File: src/rtl/fifo_credit_arbiter.sv
// Round-robin, credit-gated write scheduler for the variable-burst FIFO.
// Optional FIFO_CREDIT_ARB_ERR_EN adds sticky overflow/protocol error outputs.
module fifo_credit_arbiter #(
    parameter int NREQ     = 4,
    parameter int CAPACITY = 256,
    parameter int CW       = 9
) (
    input  logic                  clk,
    input  logic                  reset_n,
    input  logic [NREQ-1:0]       req_i,
    input  logic [4*NREQ-1:0]     req_size_i,
    input  logic [256*NREQ-1:0]   req_data_i,
    output logic [NREQ-1:0]       gnt_o,
    output logic [255:0]          fifo_data_o,
    output logic [3:0]            fifo_size_o,
    output logic                  fifo_we_o,
    input  logic                  credit_ret_i,
    output logic [CW-1:0]         credits_o,
    output logic                  wait_o
`ifdef FIFO_CREDIT_ARB_ERR_EN
    ,
    output logic                  err_o,
    output logic [1:0]            err_code_o
`endif
);

    localparam int PW = (NREQ > 1) ? $clog2(NREQ) : 1;

    localparam logic [0:0] IDLE        = 1'b0;
    localparam logic [0:0] WAIT_CREDIT = 1'b1;

    logic [0:0]      state_reg, state_next;
    logic [PW-1:0]   ptr_reg;
    logic [PW-1:0]   lock_reg, lock_next;
    logic [CW-1:0]   credits_reg, credits_next;
    logic [NREQ-1:0] gnt_reg, gnt_next;
    logic            we_reg;
    logic [255:0]    data_reg;
    logic [3:0]      size_reg;

    logic [CW-1:0]   need [NREQ];
    logic [255:0]    data_arr [NREQ];
    logic [3:0]      size_arr [NREQ];

    logic [NREQ-1:0] eligible;
    logic            cand_found;
    logic [PW-1:0]   cand_idx;
    logic            issue;
    logic [PW-1:0]   issue_idx;
    logic [CW:0]     credit_sum;

    // Size code 0 encodes a full 16-word burst.
    generate
        for (genvar gi = 0; gi < NREQ; gi++) begin : g_req
            assign size_arr[gi] = req_size_i[4*gi +: 4];
            assign data_arr[gi] = req_data_i[256*gi +: 256];
            assign need[gi]     = (size_arr[gi] == 4'd0) ? CW'(16) : CW'(size_arr[gi]);
        end
    endgenerate

    function automatic logic [PW-1:0] wrap_idx(input logic [PW-1:0] base, input int off);
        int s;
        s = int'(base) + off;
        if (s >= NREQ) s = s - NREQ;
        return PW'(s);
    endfunction

    assign eligible = req_i & ~gnt_reg;

    // Scan from the farthest offset down so the nearest eligible index at/after ptr wins.
    always_comb begin
        cand_found = 1'b0;
        cand_idx   = '0;
        for (int j = NREQ - 1; j >= 0; j--) begin
            if (eligible[wrap_idx(ptr_reg, j)]) begin
                cand_found = 1'b1;
                cand_idx   = wrap_idx(ptr_reg, j);
            end
        end
    end

    always_comb begin
        state_next = state_reg;
        lock_next  = lock_reg;
        issue      = 1'b0;
        issue_idx  = cand_idx;
        case (state_reg)
            IDLE: begin
                if (cand_found) begin
                    if (credits_reg >= need[cand_idx]) begin
                        issue = 1'b1;
                    end else begin
                        lock_next  = cand_idx;
                        state_next = WAIT_CREDIT;
                    end
                end
            end
            WAIT_CREDIT: begin
                issue_idx = lock_reg;
                if (!req_i[lock_reg]) begin
                    state_next = IDLE;
                end else if (credits_reg >= need[lock_reg]) begin
                    issue      = 1'b1;
                    state_next = IDLE;
                end
            end
            default: state_next = IDLE;
        endcase
    end

    assign gnt_next   = issue ? ({{(NREQ-1){1'b0}}, 1'b1} << issue_idx) : '0;
    assign credit_sum = {1'b0, credits_reg}
                      - (issue ? {1'b0, need[issue_idx]} : '0)
                      + {{CW{1'b0}}, credit_ret_i};
    assign credits_next = (credit_sum > (CW+1)'(CAPACITY)) ? CW'(CAPACITY) : credit_sum[CW-1:0];

    always_ff @(posedge clk or negedge reset_n) begin
        if (!reset_n) begin
            state_reg   <= IDLE;
            ptr_reg     <= '0;
            lock_reg    <= '0;
            credits_reg <= CW'(CAPACITY);
            gnt_reg     <= '0;
            we_reg      <= 1'b0;
            data_reg    <= '0;
            size_reg    <= '0;
        end else begin
            state_reg   <= state_next;
            lock_reg    <= lock_next;
            credits_reg <= credits_next;
            gnt_reg     <= gnt_next;
            we_reg      <= issue;
            if (issue) begin
                data_reg <= data_arr[issue_idx];
                size_reg <= size_arr[issue_idx];
                ptr_reg  <= wrap_idx(issue_idx, 1);
            end
        end
    end

    assign gnt_o       = gnt_reg;
    assign fifo_we_o   = we_reg;
    assign fifo_data_o = data_reg;
    assign fifo_size_o = size_reg;
    assign credits_o   = credits_reg;
    assign wait_o      = (state_reg == WAIT_CREDIT);

`ifdef FIFO_CREDIT_ARB_ERR_EN
    logic [NREQ-1:0] pending_reg;
    logic [1:0]      err_code_reg;
    logic            overflow_evt;
    logic            drop_evt;

    // A request is only "pending" outside its own grant cycle, so dropping it after gnt is legal.
    assign overflow_evt = credit_ret_i & ~issue & (credits_reg == CW'(CAPACITY));
    assign drop_evt     = |(pending_reg & ~req_i);

    always_ff @(posedge clk or negedge reset_n) begin
        if (!reset_n) begin
            pending_reg  <= '0;
            err_code_reg <= '0;
        end else begin
            pending_reg  <= req_i & ~gnt_next & ~gnt_reg;
            err_code_reg <= err_code_reg | {drop_evt, overflow_evt};
        end
    end

    assign err_code_o = err_code_reg;
    assign err_o      = |err_code_reg;
`endif

endmodule

File: config.mk
export PLATFORM = asap7
export DESIGN_NAME = fifo_credit_arbiter
export DESIGN_NICKNAME = d
export VERILOG_FILES = /design/src/rtl/fifo_credit_arbiter.sv
export SDC_FILE = /design/constraint.sdc
export NUM_CORES = 1
export LEC_CHECK = 0
export ABC_AREA = 1
export BUFFER_PORTS_ARGS = -buffer_cell BUFx2_ASAP7_75t_R
export CAP_MARGIN = 15
export CORE_AREA = 1 1 44.3 44.5
export CORNER = BC
export CTS_BUF_LIST = BUFx16f_ASAP7_75t_R
export DETAILED_ROUTE_END_ITERATION = 8
export DIE_AREA = 0 0 45.3 45.5
export PLACE_DENSITY = 0.35
export SLEW_MARGIN = 5
export SYNTH_ARGS = -nofsm -noshare
export SYNTH_HDL_FRONTEND = slang
export SYNTH_SLANG_ARGS = --single-unit
File: constraint.sdc
# times in ps, capacitances in fF
create_clock -name clk -period 1720 [get_ports clk]
set_clock_uncertainty 10 [all_clocks]
set_input_delay 258 -clock clk [delete_from_list [all_inputs] [get_ports clk]]
set_output_delay 258 -clock clk [all_outputs]
set_load 2 [all_outputs]
* Word level (Yosys, flattened, before mapping) *
Index checks and enable logic that the tools add are counted.

word-level totals
  output and inout bits = 275
  register bits after elaboration = 279
  bits of input ports = 1,047
  logic and storage cells = 104

operators by class
  mux-type cells = 56
  add/subtract/negate cells = 11
  bitwise gates (word level) = 7
  reductions and logical operators = 5
  shift-type cells = 1
  order comparisons = 16

operators with widths
  operator                                                         number
  binary-select mux 256 bit (select 2 bit)                         1
  2-to-1 mux 256 bit                                               2
  2-to-1 mux 9 bit                                                 8
  binary-select mux 9 bit (select 2 bit)                           3
  greater-or-equal comparator 3 bit (second input constant)        7
  2-to-1 mux 2 bit                                                 10
  2-to-1 mux 5 bit                                                 4
  greater-or-equal comparator 9 bit                                2
  2-to-1 mux 1 bit                                                 17
  logical NOT 4 bit                                                4
  less-than comparator 2 x 3 -> 1 bit (second input constant)      5
  2-to-1 mux 4 bit                                                 3
  adder 10 x 1 -> 10 bit                                           1
  binary-select mux 1 bit (select 2 bit)                           5
  greater-than comparator 10 x 9 -> 1 bit (second input constant)  1
  subtractor 2 x 1 -> 2 bit (second input constant)                5
  subtractor 9 x 9 -> 10 bit                                       1
  NOT 2 -> 3 bit                                                   3
  binary-select mux 4 bit (select 2 bit)                           1
  adder 2 x 1 -> 3 bit (second input constant)                     2
  adder 2 x 2 -> 3 bit (second input constant)                     2
  bitwise AND 4 bit                                                1
  NOT 4 bit                                                        1
  case mux 1 bit (2 select lines)                                  2
  other kinds (4)                                                  5

* Depth between registers and ports, before layout *
Gate-level depths: netlist of the first run.

  depth after elaboration = 22
  gate-level depth with buffers = 31
  depth with buffers taken out = 30

* Worst setup path after synthesis of the first run *
Ideal clock, no wire load.

  kind = input to register
  start point = in req_i[1]
  end point = reg credits_reg[1], in the netlist credits_o[1]
  cell stages on the path = 27
  setup slack = 947.8 ps
  data arrival time = 746.6 ps
  data required time = 1,694.4 ps
  buffers on the path = 3
  setup time = 15.6 ps
  path through = AOI21x1 INVx1 NAND2x1 OA21x2 AND2x2 NOR2x2 INVx1 BUFx3 OAI21x1 AOI21x1 NOR2x1 NAND2x1 AOI21x1 OAI21x1 BUFx4f NAND2x1 NAND2x1 INVx1 FAx1 INVx1 AND2x2 AOI21x1 OAI21x1 XOR2x2 AO21x1 BUFx3 AOI21x1

between the ends
  word-level cells in the longest chain between the ends = 20
  elaborated cells between the ends (all ways) = 38
  classes of those cells = add/sub: 2; order compare: 2; mux: 31; bitwise: 3

RTL lines
  element                                               RTL line  source
  start, declared                                       10        input logic [NREQ-1:0] req_i,
  bitwise AND 4 bit                                     68        assign eligible = req_i & ~gnt_reg;
  binary-select mux 1 bit (select 2 bit)                75        if (eligible[wrap_idx(ptr_reg, j)]) begin
  2-to-1 mux 1 bit (implied by the code)                75
  2-to-1 mux 2 bit (4 in series)                        75
  NOT 2 -> 3 bit (implied by the code)                  90        if (credits_reg >= need[cand_idx]) begin
  binary-select mux 9 bit (select 2 bit)                90
  2-to-1 mux 9 bit (implied by the code) (2 in series)  90
  greater-or-equal comparator 9 bit                     90
  2-to-1 mux 1 bit                                      90
  2-to-1 mux 1 bit                                      89        if (cand_found) begin
  case mux 1 bit (2 select lines)                       87        case (state_reg)
  2-to-1 mux 9 bit *                                    113       - (issue ? {1'b0, need[issue_idx]} : '0)
  subtractor 9 x 9 -> 10 bit *                          113
  adder 10 x 1 -> 10 bit *                              114       + {{CW{1'b0}}, credit_ret_i};
  greater-than comparator 10 x 9 -> 1 bit               115       assign credits_next = (credit_sum > (CW+1)'(CAPACITY)) ? CW'(CAPACITY) : credit_sum[CW-1:0];
  2-to-1 mux 9 bit *                                    115
  named net credits_next[1]                             35        logic [CW-1:0] credits_reg, credits_next;
  end signal, assigned                                  122       credits_reg <= CW'(CAPACITY);
  end signal, assigned                                  130       credits_reg <= credits_next;
  end, declared                                         35

The timed path passes the listed nets; every way through them passes the cells marked *. The select of a mux whose other input is x is not followed.
A chain may end at the register's enable or synchronous reset.

* Worst setup path after layout of the first run *
  start point = in req_i[1]
  end point = reg credits_reg[7], in the netlist credits_o[7]

Same word-level chain as after synthesis.

==> results of run 1 <==
-- final timing paths --
path                                    end  slack, ps            from  depth (start not counted)
min reg2reg                  fifo_size_o[0]         28  fifo_size_o[0]                          1
min in group asynchronous  fifo_data_o[170]        185         reset_n                          1
max in group asynchronous   fifo_data_o[43]       1253         reset_n                          3
min                          fifo_size_o[0]         28  fifo_size_o[0]                          1
max reg2reg                    credits_o[7]        926      ptr_reg[0]                         26
max                            credits_o[7]        838        req_i[1]                         27
-- synth_stat cells, drive strengths merged, types with 3 or more instances --
cell       number
XOR2           10
AO22          515
AOI22           4
AND3            3
AOI21          61
NAND3          13
AO21          276
OAI22           3
AND2           12
INV           328
OR2             5
AND4            4
OAI21          46
OA21          270
NOR2           40
BUF           184
DFFASRHQN     279
NAND2          68
NOR3            5
XNOR2           4
-- cell type report --
cell class | instances | share of cell area, %
Multi-Input combinational cell | 1349 | 37.71
Clock inverter | 16 | 0.3436
Sequential cell | 279 | 26.24
Clock buffer | 21 | 1.671
Inverter | 328 | 3.573
Tap cell | 401 | 2.901
Timing Repair Buffer | 1344 | 24.54
Tie cell | 279 | 3.027
-- worst reg2reg max path, stage by stage (launching register included) --
cell	delay [ps]
DFFASRHQNx1	96
AOI21x1	40
INVx1	17
NAND2x1	23
OA21x2	20
AND2x2	16
NOR2x2	22
INVx1	65
OAI21x1	28
NAND3x1	20
NAND2x1	10
NAND2x1	13
AOI21x1	9
OAI21x1	80
BUFx3	83
NAND3x1	17
NAND2x1	19
INVx2	12
FAx1	26
INVx1	16
OAI21x1	14
OAI21x1	13
AOI21x1	15
OAI21x1	10
XOR2x2	25
AO21x1	43
NOR2x1	16
-- cell usage in the layout, fill, tap and decap left out, types with 2 or more instances in the layout --
cell / netlist / layout
BUFx2: 178 / 1320
AO22x1: 515 / 515
INVx1: 325 / 327
DFFASRHQNx1: 279 / 279
TIEHIx1: 1 / 279
AO21x1: 276 / 276
OA21x2: 270 / 270
AOI21x1: 61 / 61
NAND2x1: 58 / 58
OAI21x1: 46 / 46
NOR2x1: 35 / 35
BUFx16f: 0 / 22
BUFx3: 3 / 17
NAND3x1: 12 / 12
INVx2: 2 / 11
NAND2x2: 10 / 10
XOR2x2: 10 / 10
AND2x2: 10 / 10
BUFx6f: 1 / 6
OR2x2: 5 / 5
NOR2x2: 5 / 5
NOR3x1: 5 / 5
AND4x1: 4 / 4
AOI22x1: 4 / 4
INVx3: 1 / 3
OAI22x1: 3 / 3
AND3x1: 3 / 3
XNOR2x2: 3 / 3
AO221x1: 2 / 2
AO32x1: 2 / 2
AND2x4: 2 / 2
FAx1: 2 / 2
-- cell families (layout without fill, tap and decap cells) --
kind of cell,after synthesis,count (layout),synth area share [%]
and+or+nand+nor,153,153,5.567
other,1,279,0.01529
AOI/OAI and AO/OA,1180,1180,46.65
buffers and inverters,512,1709,9.850
xor gates and xnor gates,14,14,0.7902
adders and majority gates,2,2,0.1427
DFF,279,279,36.98
-- layer usage --
| metal | wire (um) | vias up | global-route usage (%) |
|---|---|---|---|
| M1 | - | 10304 | - |
| M2 | 6543 | 16514 | 20.59 |
| M3 | 7165 | 2192 | 17.09 |
| M4 | 2322 | 869 | 5.933 |
| M5 | 1895 | 2 | 5.580 |
| M6 | 0 | 0 | 0 |
| M7 | 0 | - | 0 |
-- metrics by stage --
step	setup WS, ps	utilization [%]	instance area [um^2]
2_1_floorplan	947.8	-	298.1
3_3_place_gp	764.3	21.12	394.7
3_5_place_dp	759.8	21.12	394.7
4_1_cts	842.7	21.56	402.8
5_1_grt	809.3	21.57	403.1
6_report	838.3	21.57	403.1
==> impl_metrics.json, run 1 <==
{
  "via_count": 29881,
  "slew_violations": 0,
  "async_flop_share_pct": 100.0,
  "pin_count": 1322,
  "coreArea_um2": 1869,
  "cts.sinks": 279,
  "crit_type": "primary input to register",
  "finish.net_count": 4651,
  "hold_buffers": 0,
  "hold_class": "register to register",
  "maxCapViolCount": 0,
  "die_w_um": 45.30,
  "ys_ff_latch": 279,
  "drtAntennaViolNets": 0,
  "grt_pass1_wl_um": 22960,
  "syn_area_um2": 286.0,
  "synthDistinctLibCells": 39,
  "post_drt_wl_per_cell_um": 4.463,
  "rsz0062_at_grt": "no",
  "rows": 160,
  "cts_root_buf": "BUFx16f",
  "area_growth_pct": 40.95,
  "avgSynthCellArea_um2": 0.1336,
  "grt_usage_pct": 9.864,
  "max_freq_mhz": 1134,
  "diodes": 0,
  "critPathRequiredTime_ps": 1759,
  "start_kind": "primary input",
  "multi_input_area_um2": 152.0,
  "ctsResizeCount": 0,
  "place.gp.congestion": 0.5974,
  "crit_family": "compound AO/OA/AOI/OAI gates",
  "drtIter0Drc": 417,
  "wl_um": 17930,
  "drc": 0,
  "cpPeakStageDelay_ps": 80,
  "crit_path_end_kind": "register",
  "status": "complete, no violations",
  "post-route-period-util_pct": 51.26,
  "crit_arrival_ps": 921,
  "post-place-cells": 3979,
  "synth_area_leaders": "DFFASRHQNx1 (37%), AO22x1 (24%), OA21x2 (9.6%)",
  "path_buf_inv": 6,
  "clockBufferDepth": 3,
  "clk_latency_ps": 69,
  "htreeDepth": 1,
  "num-fill-cells": 8754,
  "drive_above_1_share_pct": 46.99,
  "post-cts-setup-buffers": 0,
  "synth_cells": 2141,
  "yosysTopAreaCellShare_pct": 36.98,
  "yosysSeqAreaShare_pct": 36.98,
  "slowest_stage": "OAI21x1",
  "finalSetupViolations": 0,
  "synth-main-ff-cell": "DFFASRHQNx1",
  "drtPass1Iterations": 4,
  "hold_violations": 0,
  "hold_slack_ps": 28.38,
  "yosys_warnings": 1,
  "io_buffers": 1321,
  "initial_utilization_pct": 15.31,
  "clk_pin_slew_ps": 13,
  "final_cells": 4017,
  "layout_min_cycle_time_ps": 881.7,
  "tightest_slew_ps": 287.0,
  "slew_headroom_pct": 10.31,
  "largest_register_ffs": 256,
  "yosys.area.top_type": "DFFASRHQNx1",
  "crit_path_frequent_cell": "OAI21x1",
  "die_h_um": 45.50,
  "die_area_um2": 2061,
  "grt_pass1_vias": 26788,
  "ff_latch_area_um2": 105.8,
  "fin_setup_tns_ps": 0,
  "place_hpwl_um": 14690,
  "overflow": 0,
  "cts_tree": "built",
  "via_per_inst": 7.439,
  "grt_start_max_net_pins": 109,
  "cts_buffers": 21,
  "cp_max_fo": 64
}
Power of run 1 is left out: the tool's default activity adds up to more than one toggle a clock period on the data nets, which glitch-free logic cannot reach.
==> inputs of run 2 (changes only) <==
--- a/config.mk
+++ b/config.mk
@@ -13,7 +13,7 @@
 export CTS_BUF_LIST = BUFx16f_ASAP7_75t_R
 export DETAILED_ROUTE_END_ITERATION = 8
 export DIE_AREA = 0 0 45.3 45.5
-export PLACE_DENSITY = 0.35
+export PLACE_DENSITY = 0.36
 export SLEW_MARGIN = 5
 export SYNTH_ARGS = -nofsm -noshare
 export SYNTH_HDL_FRONTEND = slang
==> constraint.sdc (replaced) <==
# times in ps, capacitances in fF
create_clock -name clk -period 720 [get_ports clk]
set_clock_uncertainty 10 [all_clocks]
set_input_delay 108 -clock clk [delete_from_list [all_inputs] [get_ports clk]]
set_output_delay 108 -clock clk [all_outputs]
set_load 2 [all_outputs]
==> run 2 against run 1 <==
Hold slack improved by 2.7 ps. Sequential share of layout area shrank 0.068 points. Clock-buffer cell count unchanged. Register-to-register slack worse by 840 ps. Via count increased by 0.56%. Sequential cell count is the same. Design area increased by 0.26%. Final cell count up 0.27%.
==> impl_metrics.json, run 2 (same netlist as run 1, synthesis figures left out) <==
{
  "drc": 0,
  "min-delay-start": "fifo_size_o[0]",
  "grt_start_max_net_pins": 91,
  "overflow": 0,
  "rr_worst_depth": 26,
  "hold_class": "register to register",
  "hold_end": "fifo_size_o[0]",
  "crit_path_end_kind": "register",
  "via_count": 30049,
  "crit_arrival_ps": 677,
  "ctsResizeCount": 0,
  "final_util_pct": 21.63,
  "rows": 160,
  "drtPass1Iterations": 4,
  "grt_pass1_vias": 26866,
  "cp_max_fo": 10,
  "hold_violations": 0,
  "finalInstanceArea_um2": 404.2,
  "maxCapViolCount": 0,
  "r2r_slack_ps": 81,
  "clk_pin_slew_ps": 12,
  "hold_path_depth": 1,
  "clk_latency_ps": 64,
  "coreArea_um2": 1869,
  "cts_tree": "built",
  "slew_violations": 0,
  "drtIter0Drc": 539,
  "hold_buffers": 0,
  "crit_type": "register to register",
  "cts_buffers": 20,
  "diodes": 0,
  "finalSetupViolations": 0,
  "max_freq_mhz": 1566,
  "post-place-cells": 3991,
  "die_w_um": 45.30,
  "drive_above_1_share_pct": 47.12,
  "largest_register_ffs": 256,
  "io_buffers": 1321,
  "cts.sinks": 279,
  "cpPeakStageDelay_ps": 67,
  "finish.net_count": 4663,
  "final_common_cell": "BUFx2",
  "place.gp.congestion": 0.6047,
  "htreeDepth": 1,
  "pin_count": 1322,
  "rsz0062_at_grt": "no",
  "mostFrequentLayoutCells": "BUFx2 (1320), AO22x1 (515), INVx1 (328)",
  "clockBufferDepth": 3,
  "status": "complete, no violations",
  "initial_utilization_pct": 15.31,
  "critPathRequiredTime_ps": 758,
  "final_cells": 4028,
  "fin_setup_tns_ps": 0,
  "post_drt_wl_per_cell_um": 4.470,
  "slowest_stage": "DFFASRHQNx1",
  "area_growth_pct": 41.32,
  "slew_headroom_pct": 10.81,
  "postPlaceCellArea_um2": 395.9,
  "drtAntennaViolNets": 0,
  "die_area_um2": 2061,
  "post-cts-setup-buffers": 0,
  "crit_path_frequent_cell": "AOI21x1",
  "via_per_inst": 7.460,
  "r2r_end": "credits_o[4]",
  "worstReg2RegStart": "ptr_reg[0]",
  "tightest_slew_ps": 285.4,
  "wl_um": 18010,
  "place_hpwl_um": 14860,
  "start_kind": "register",
  "cts_root_buf": "BUFx16f",
  "grt_pass1_wl_um": 23060,
  "grt_usage_pct": 9.931,
  "layout_min_cycle_time_ps": 638.6,
  "die_h_um": 45.50,
  "post-route-period-util_pct": 88.70
}
-- run 2: cell count changes in the layout (fill, tap and decap cells not counted), sizes merged --
| cell | previous run | this run |
|---|---|---|
| BUF | 1365 | 1378 |
| CKINVDC | 1 | 0 |
| INV | 343 | 342 |
-- run 2: per-stage QoR --
stage	hold WS (ps)	setup slack [ps]
finish	31.07	81.35
global route	25.74	57.73
CTS	27.55	78.99
detailed placement	31.93	51.32
global placement	32.58	52.90
floorplan	26.99	97.81
-- run 2: layout make-up --
class / instances / area [um^2]
fill: 8649 / 1464
multi-input combinational: 1349 / 152.0
sequential: 279 / 105.8
timing repair buffer: 1357 / 100.5
inverter: 328 / 14.41
tie: 279 / 12.20
tap: 401 / 11.69
clock buffer: 21 / 6.736
clock inverter: 14 / 0.8894
-- run 2: worst max-delay path by stage --
stage,from,endpoint,slack [ps],depth (start not counted)
after floorplan,req_i[1],credits_o[1],98,27
after global placement,req_i[2],credits_o[1],53,28
after detailed placement,req_i[2],credits_o[4],51,28
after CTS,ptr_reg[0],credits_o[4],79,26
after global routing,ptr_reg[0],credits_o[0],58,26
final,ptr_reg[0],credits_o[4],81,26
-- run 2: worst max-delay path, delay by kind of cell (launching register included) --
family	cells	cell delay (ps)
compound gates	11	188
simple gates	7	117
flops	1	67
fa+ha+maj	1	23
xor+xnor	2	61
buf+inv	5	144
-- run 2: routing by layer --
| metal | GRT usage [%] | wire length [um] |
|---|---|---|
| M2 | 21.33 | 6660 |
| M5 | 5.762 | 1924 |
| M7 | 0 | 0 |
| M3 | 16.64 | 7040 |
| M4 | 5.920 | 2381 |
| M6 | 0 | 0 |
Power of run 2 is left out for the same reason.
==> inputs of run 3 (changes only) <==
--- a/config.mk
+++ b/config.mk
@@ -8,12 +8,12 @@
 export ABC_AREA = 1
 export BUFFER_PORTS_ARGS = -buffer_cell BUFx2_ASAP7_75t_R
 export CAP_MARGIN = 15
-export CORE_AREA = 1 1 44.3 44.5
+export CORE_AREA = 1 1 44.4 44.6
 export CORNER = BC
 export CTS_BUF_LIST = BUFx16f_ASAP7_75t_R
 export DETAILED_ROUTE_END_ITERATION = 8
-export DIE_AREA = 0 0 45.3 45.5
-export PLACE_DENSITY = 0.36
+export DIE_AREA = 0 0 45.4 45.6
+export PLACE_DENSITY = 0.35
 export SLEW_MARGIN = 5
 export SYNTH_ARGS = -nofsm -noshare
 export SYNTH_HDL_FRONTEND = slang
==> constraint.sdc (replaced) <==
# times in ps, capacitances in fF
create_clock -name clk -period 630 [get_ports clk]
set_clock_uncertainty 10 [all_clocks]
set_input_delay 94.5 -clock clk [delete_from_list [all_inputs] [get_ports clk]]
set_output_delay 94.5 -clock clk [all_outputs]
set_load 2 [all_outputs]
==> run 3 against run 2 <==
The flow now finishes with violations (max-slew violations). Fmax grew 6.2%. Critical path depth is the same. Register-to-register slack lost 53 ps. Wire length shrank 1.1%. Setup slack lost 53 ps. Critical endpoint is now credits_o[1]. First-iteration DRC count shrank 29%. Largest cell class unchanged. Core utilization shrank 0.12 points. Non-clock buffer count grew 10. Global-route usage shrank 0.14 points. Via count is essentially flat. Design area grew 0.30%. Sequential share of layout area shrank 0.077 points.
==> impl_metrics.json, run 3 (same netlist as run 1, synthesis figures left out) <==
{
  "drc": 0,
  "worstReg2RegStart": "ptr_reg[0]",
  "cts.sinks": 279,
  "die_h_um": 45.60,
  "hold_class": "primary input to async pin",
  "preCtsSetupSlack_ps": 3.923,
  "slowest_stage": "AO21x1",
  "drtAntennaViolNets": 0,
  "layout_min_cycle_time_ps": 601.4,
  "drtPass1Iterations": 4,
  "clk_latency_ps": 68,
  "crit_type": "register to register",
  "mostFrequentLayoutCells": "BUFx2 (1320), AO22x1 (515), INVx1 (327)",
  "max_freq_mhz": 1663,
  "crit_family": "compound AO/OA/AOI/OAI gates",
  "place_hpwl_um": 14730,
  "drt-m2-wl_um": 6523,
  "ctsResizeCount": 0,
  "final_common_cell": "BUFx2",
  "finalSetupViolations": 0,
  "dr_wl_m4_um": 2507,
  "post-route-period-util_pct": 95.46,
  "largest_register_ffs": 256,
  "hold_violations": 0,
  "r2r_slack_ps": 29,
  "rsz0062_at_grt": "no",
  "grt_usage_pct": 9.789,
  "pin_count": 1322,
  "failed_checks": "max-slew violations",
  "rows": 161,
  "grt_pass1_wl_um": 23000,
  "diodes": 0,
  "crit_arrival_ps": 635,
  "clockBufferDepth": 3,
  "die_area_um2": 2070,
  "tightest_slew_ps": 327.2,
  "clk_pin_slew_ps": 12,
  "fin_ws_ps": 28.61,
  "die_w_um": 45.40,
  "slew_violations": 21,
  "cts_buffers": 20,
  "wl_um": 17810,
  "htreeDepth": 1,
  "hold_buffers": 0,
  "cts_tree": "built",
  "fin_setup_tns_ps": 0,
  "cpPeakStageDelay_ps": 44,
  "overflow": 0,
  "status": "finished, violations left",
  "r2r_end": "credits_o[1]",
  "io_buffers": 1321,
  "post-cts-setup-buffers": 0,
  "critPathRequiredTime_ps": 664,
  "place.gp.congestion": 0.6017,
  "hold_slack_ps": 21.49,
  "drive_above_1_share_pct": 47.29,
  "grt_pass1_vias": 26940,
  "via_per_inst": 7.445,
  "grt_start_max_net_pins": 106,
  "via_count": 30076,
  "area_growth_pct": 41.74,
  "finish.net_count": 4673,
  "rr_worst_depth": 26,
  "cts_root_buf": "BUFx16f",
  "crit_path_frequent_cell": "NAND2x1",
  "cp_max_fo": 14,
  "crit_path_end_kind": "register",
  "start_kind": "register",
  "initial_utilization_pct": 15.17,
  "slew_headroom_pct": -2.249,
  "route.m3.wl_um": 6992,
  "coreArea_um2": 1885,
  "final_util_pct": 21.50,
  "path_buf_inv": 4,
  "maxCapViolCount": 0,
  "drtIter0Drc": 384,
  "post_drt_wl_per_cell_um": 4.409
}
## run 3: cell types whose count changed in the layout (fill, tap and decap cells not counted), sizes merged
cell,change
INV,-1
CKINVDC,+1
BUF,+10
## run 3: worst reg2reg max path, delay by kind of cell, from the launching register on
kind / cells / stage delay [ps]
buf+inv: 4 / 81
flops: 1 / 39
compound gates: 10 / 212
simple gates: 10 / 187
fa+ha+maj: 1 / 24
xor+xnor: 1 / 25
## run 3: through the flow
stage	instance area, um^2	instances
CTS	405.0	4039
global route	405.4	4040
global placement	397.1	4004
floorplan	298.1	2419
finish	405.4	4040
detailed placement	397.1	4004
## run 3: layout make-up
cell class              count  area (um^2)
fillers                  8800         1480
multi-input cells        1349        152.0
flip-flops and latches    279        105.8
repair buffers           1367        101.3
inverters                 328        14.41
tie cells                 279        12.20
well taps                 403        11.75
clock buffers              21        6.736
clock inverters            14        1.210
## run 3: metal layers
layer | GRT usage, % | vias to the layer above | part of all wire [%]
M1 | - | 10348 | -
M2 | 20.46 | 16589 | 37
M3 | 16.49 | 2251 | 39
M4 | 6.326 | 880 | 14
M5 | 5.710 | 6 | 10
M6 | 0 | 2 | 0.022
M7 | 0 | - | 0
## run 3: worst max path at each step
stage               startpoint      endpoint  slack (ps)  cells after the start
global placement      req_i[3]  credits_o[1]           6                     26
finish              ptr_reg[0]  credits_o[1]          29                     26
floorplan             req_i[1]  credits_o[1]          21                     27
global route        ptr_reg[0]  credits_o[3]        0.03                     26
CTS                 ptr_reg[0]  credits_o[1]          16                     26
detailed placement    req_i[3]  credits_o[1]           4                     26
Power of run 3 is left out for the same reason.
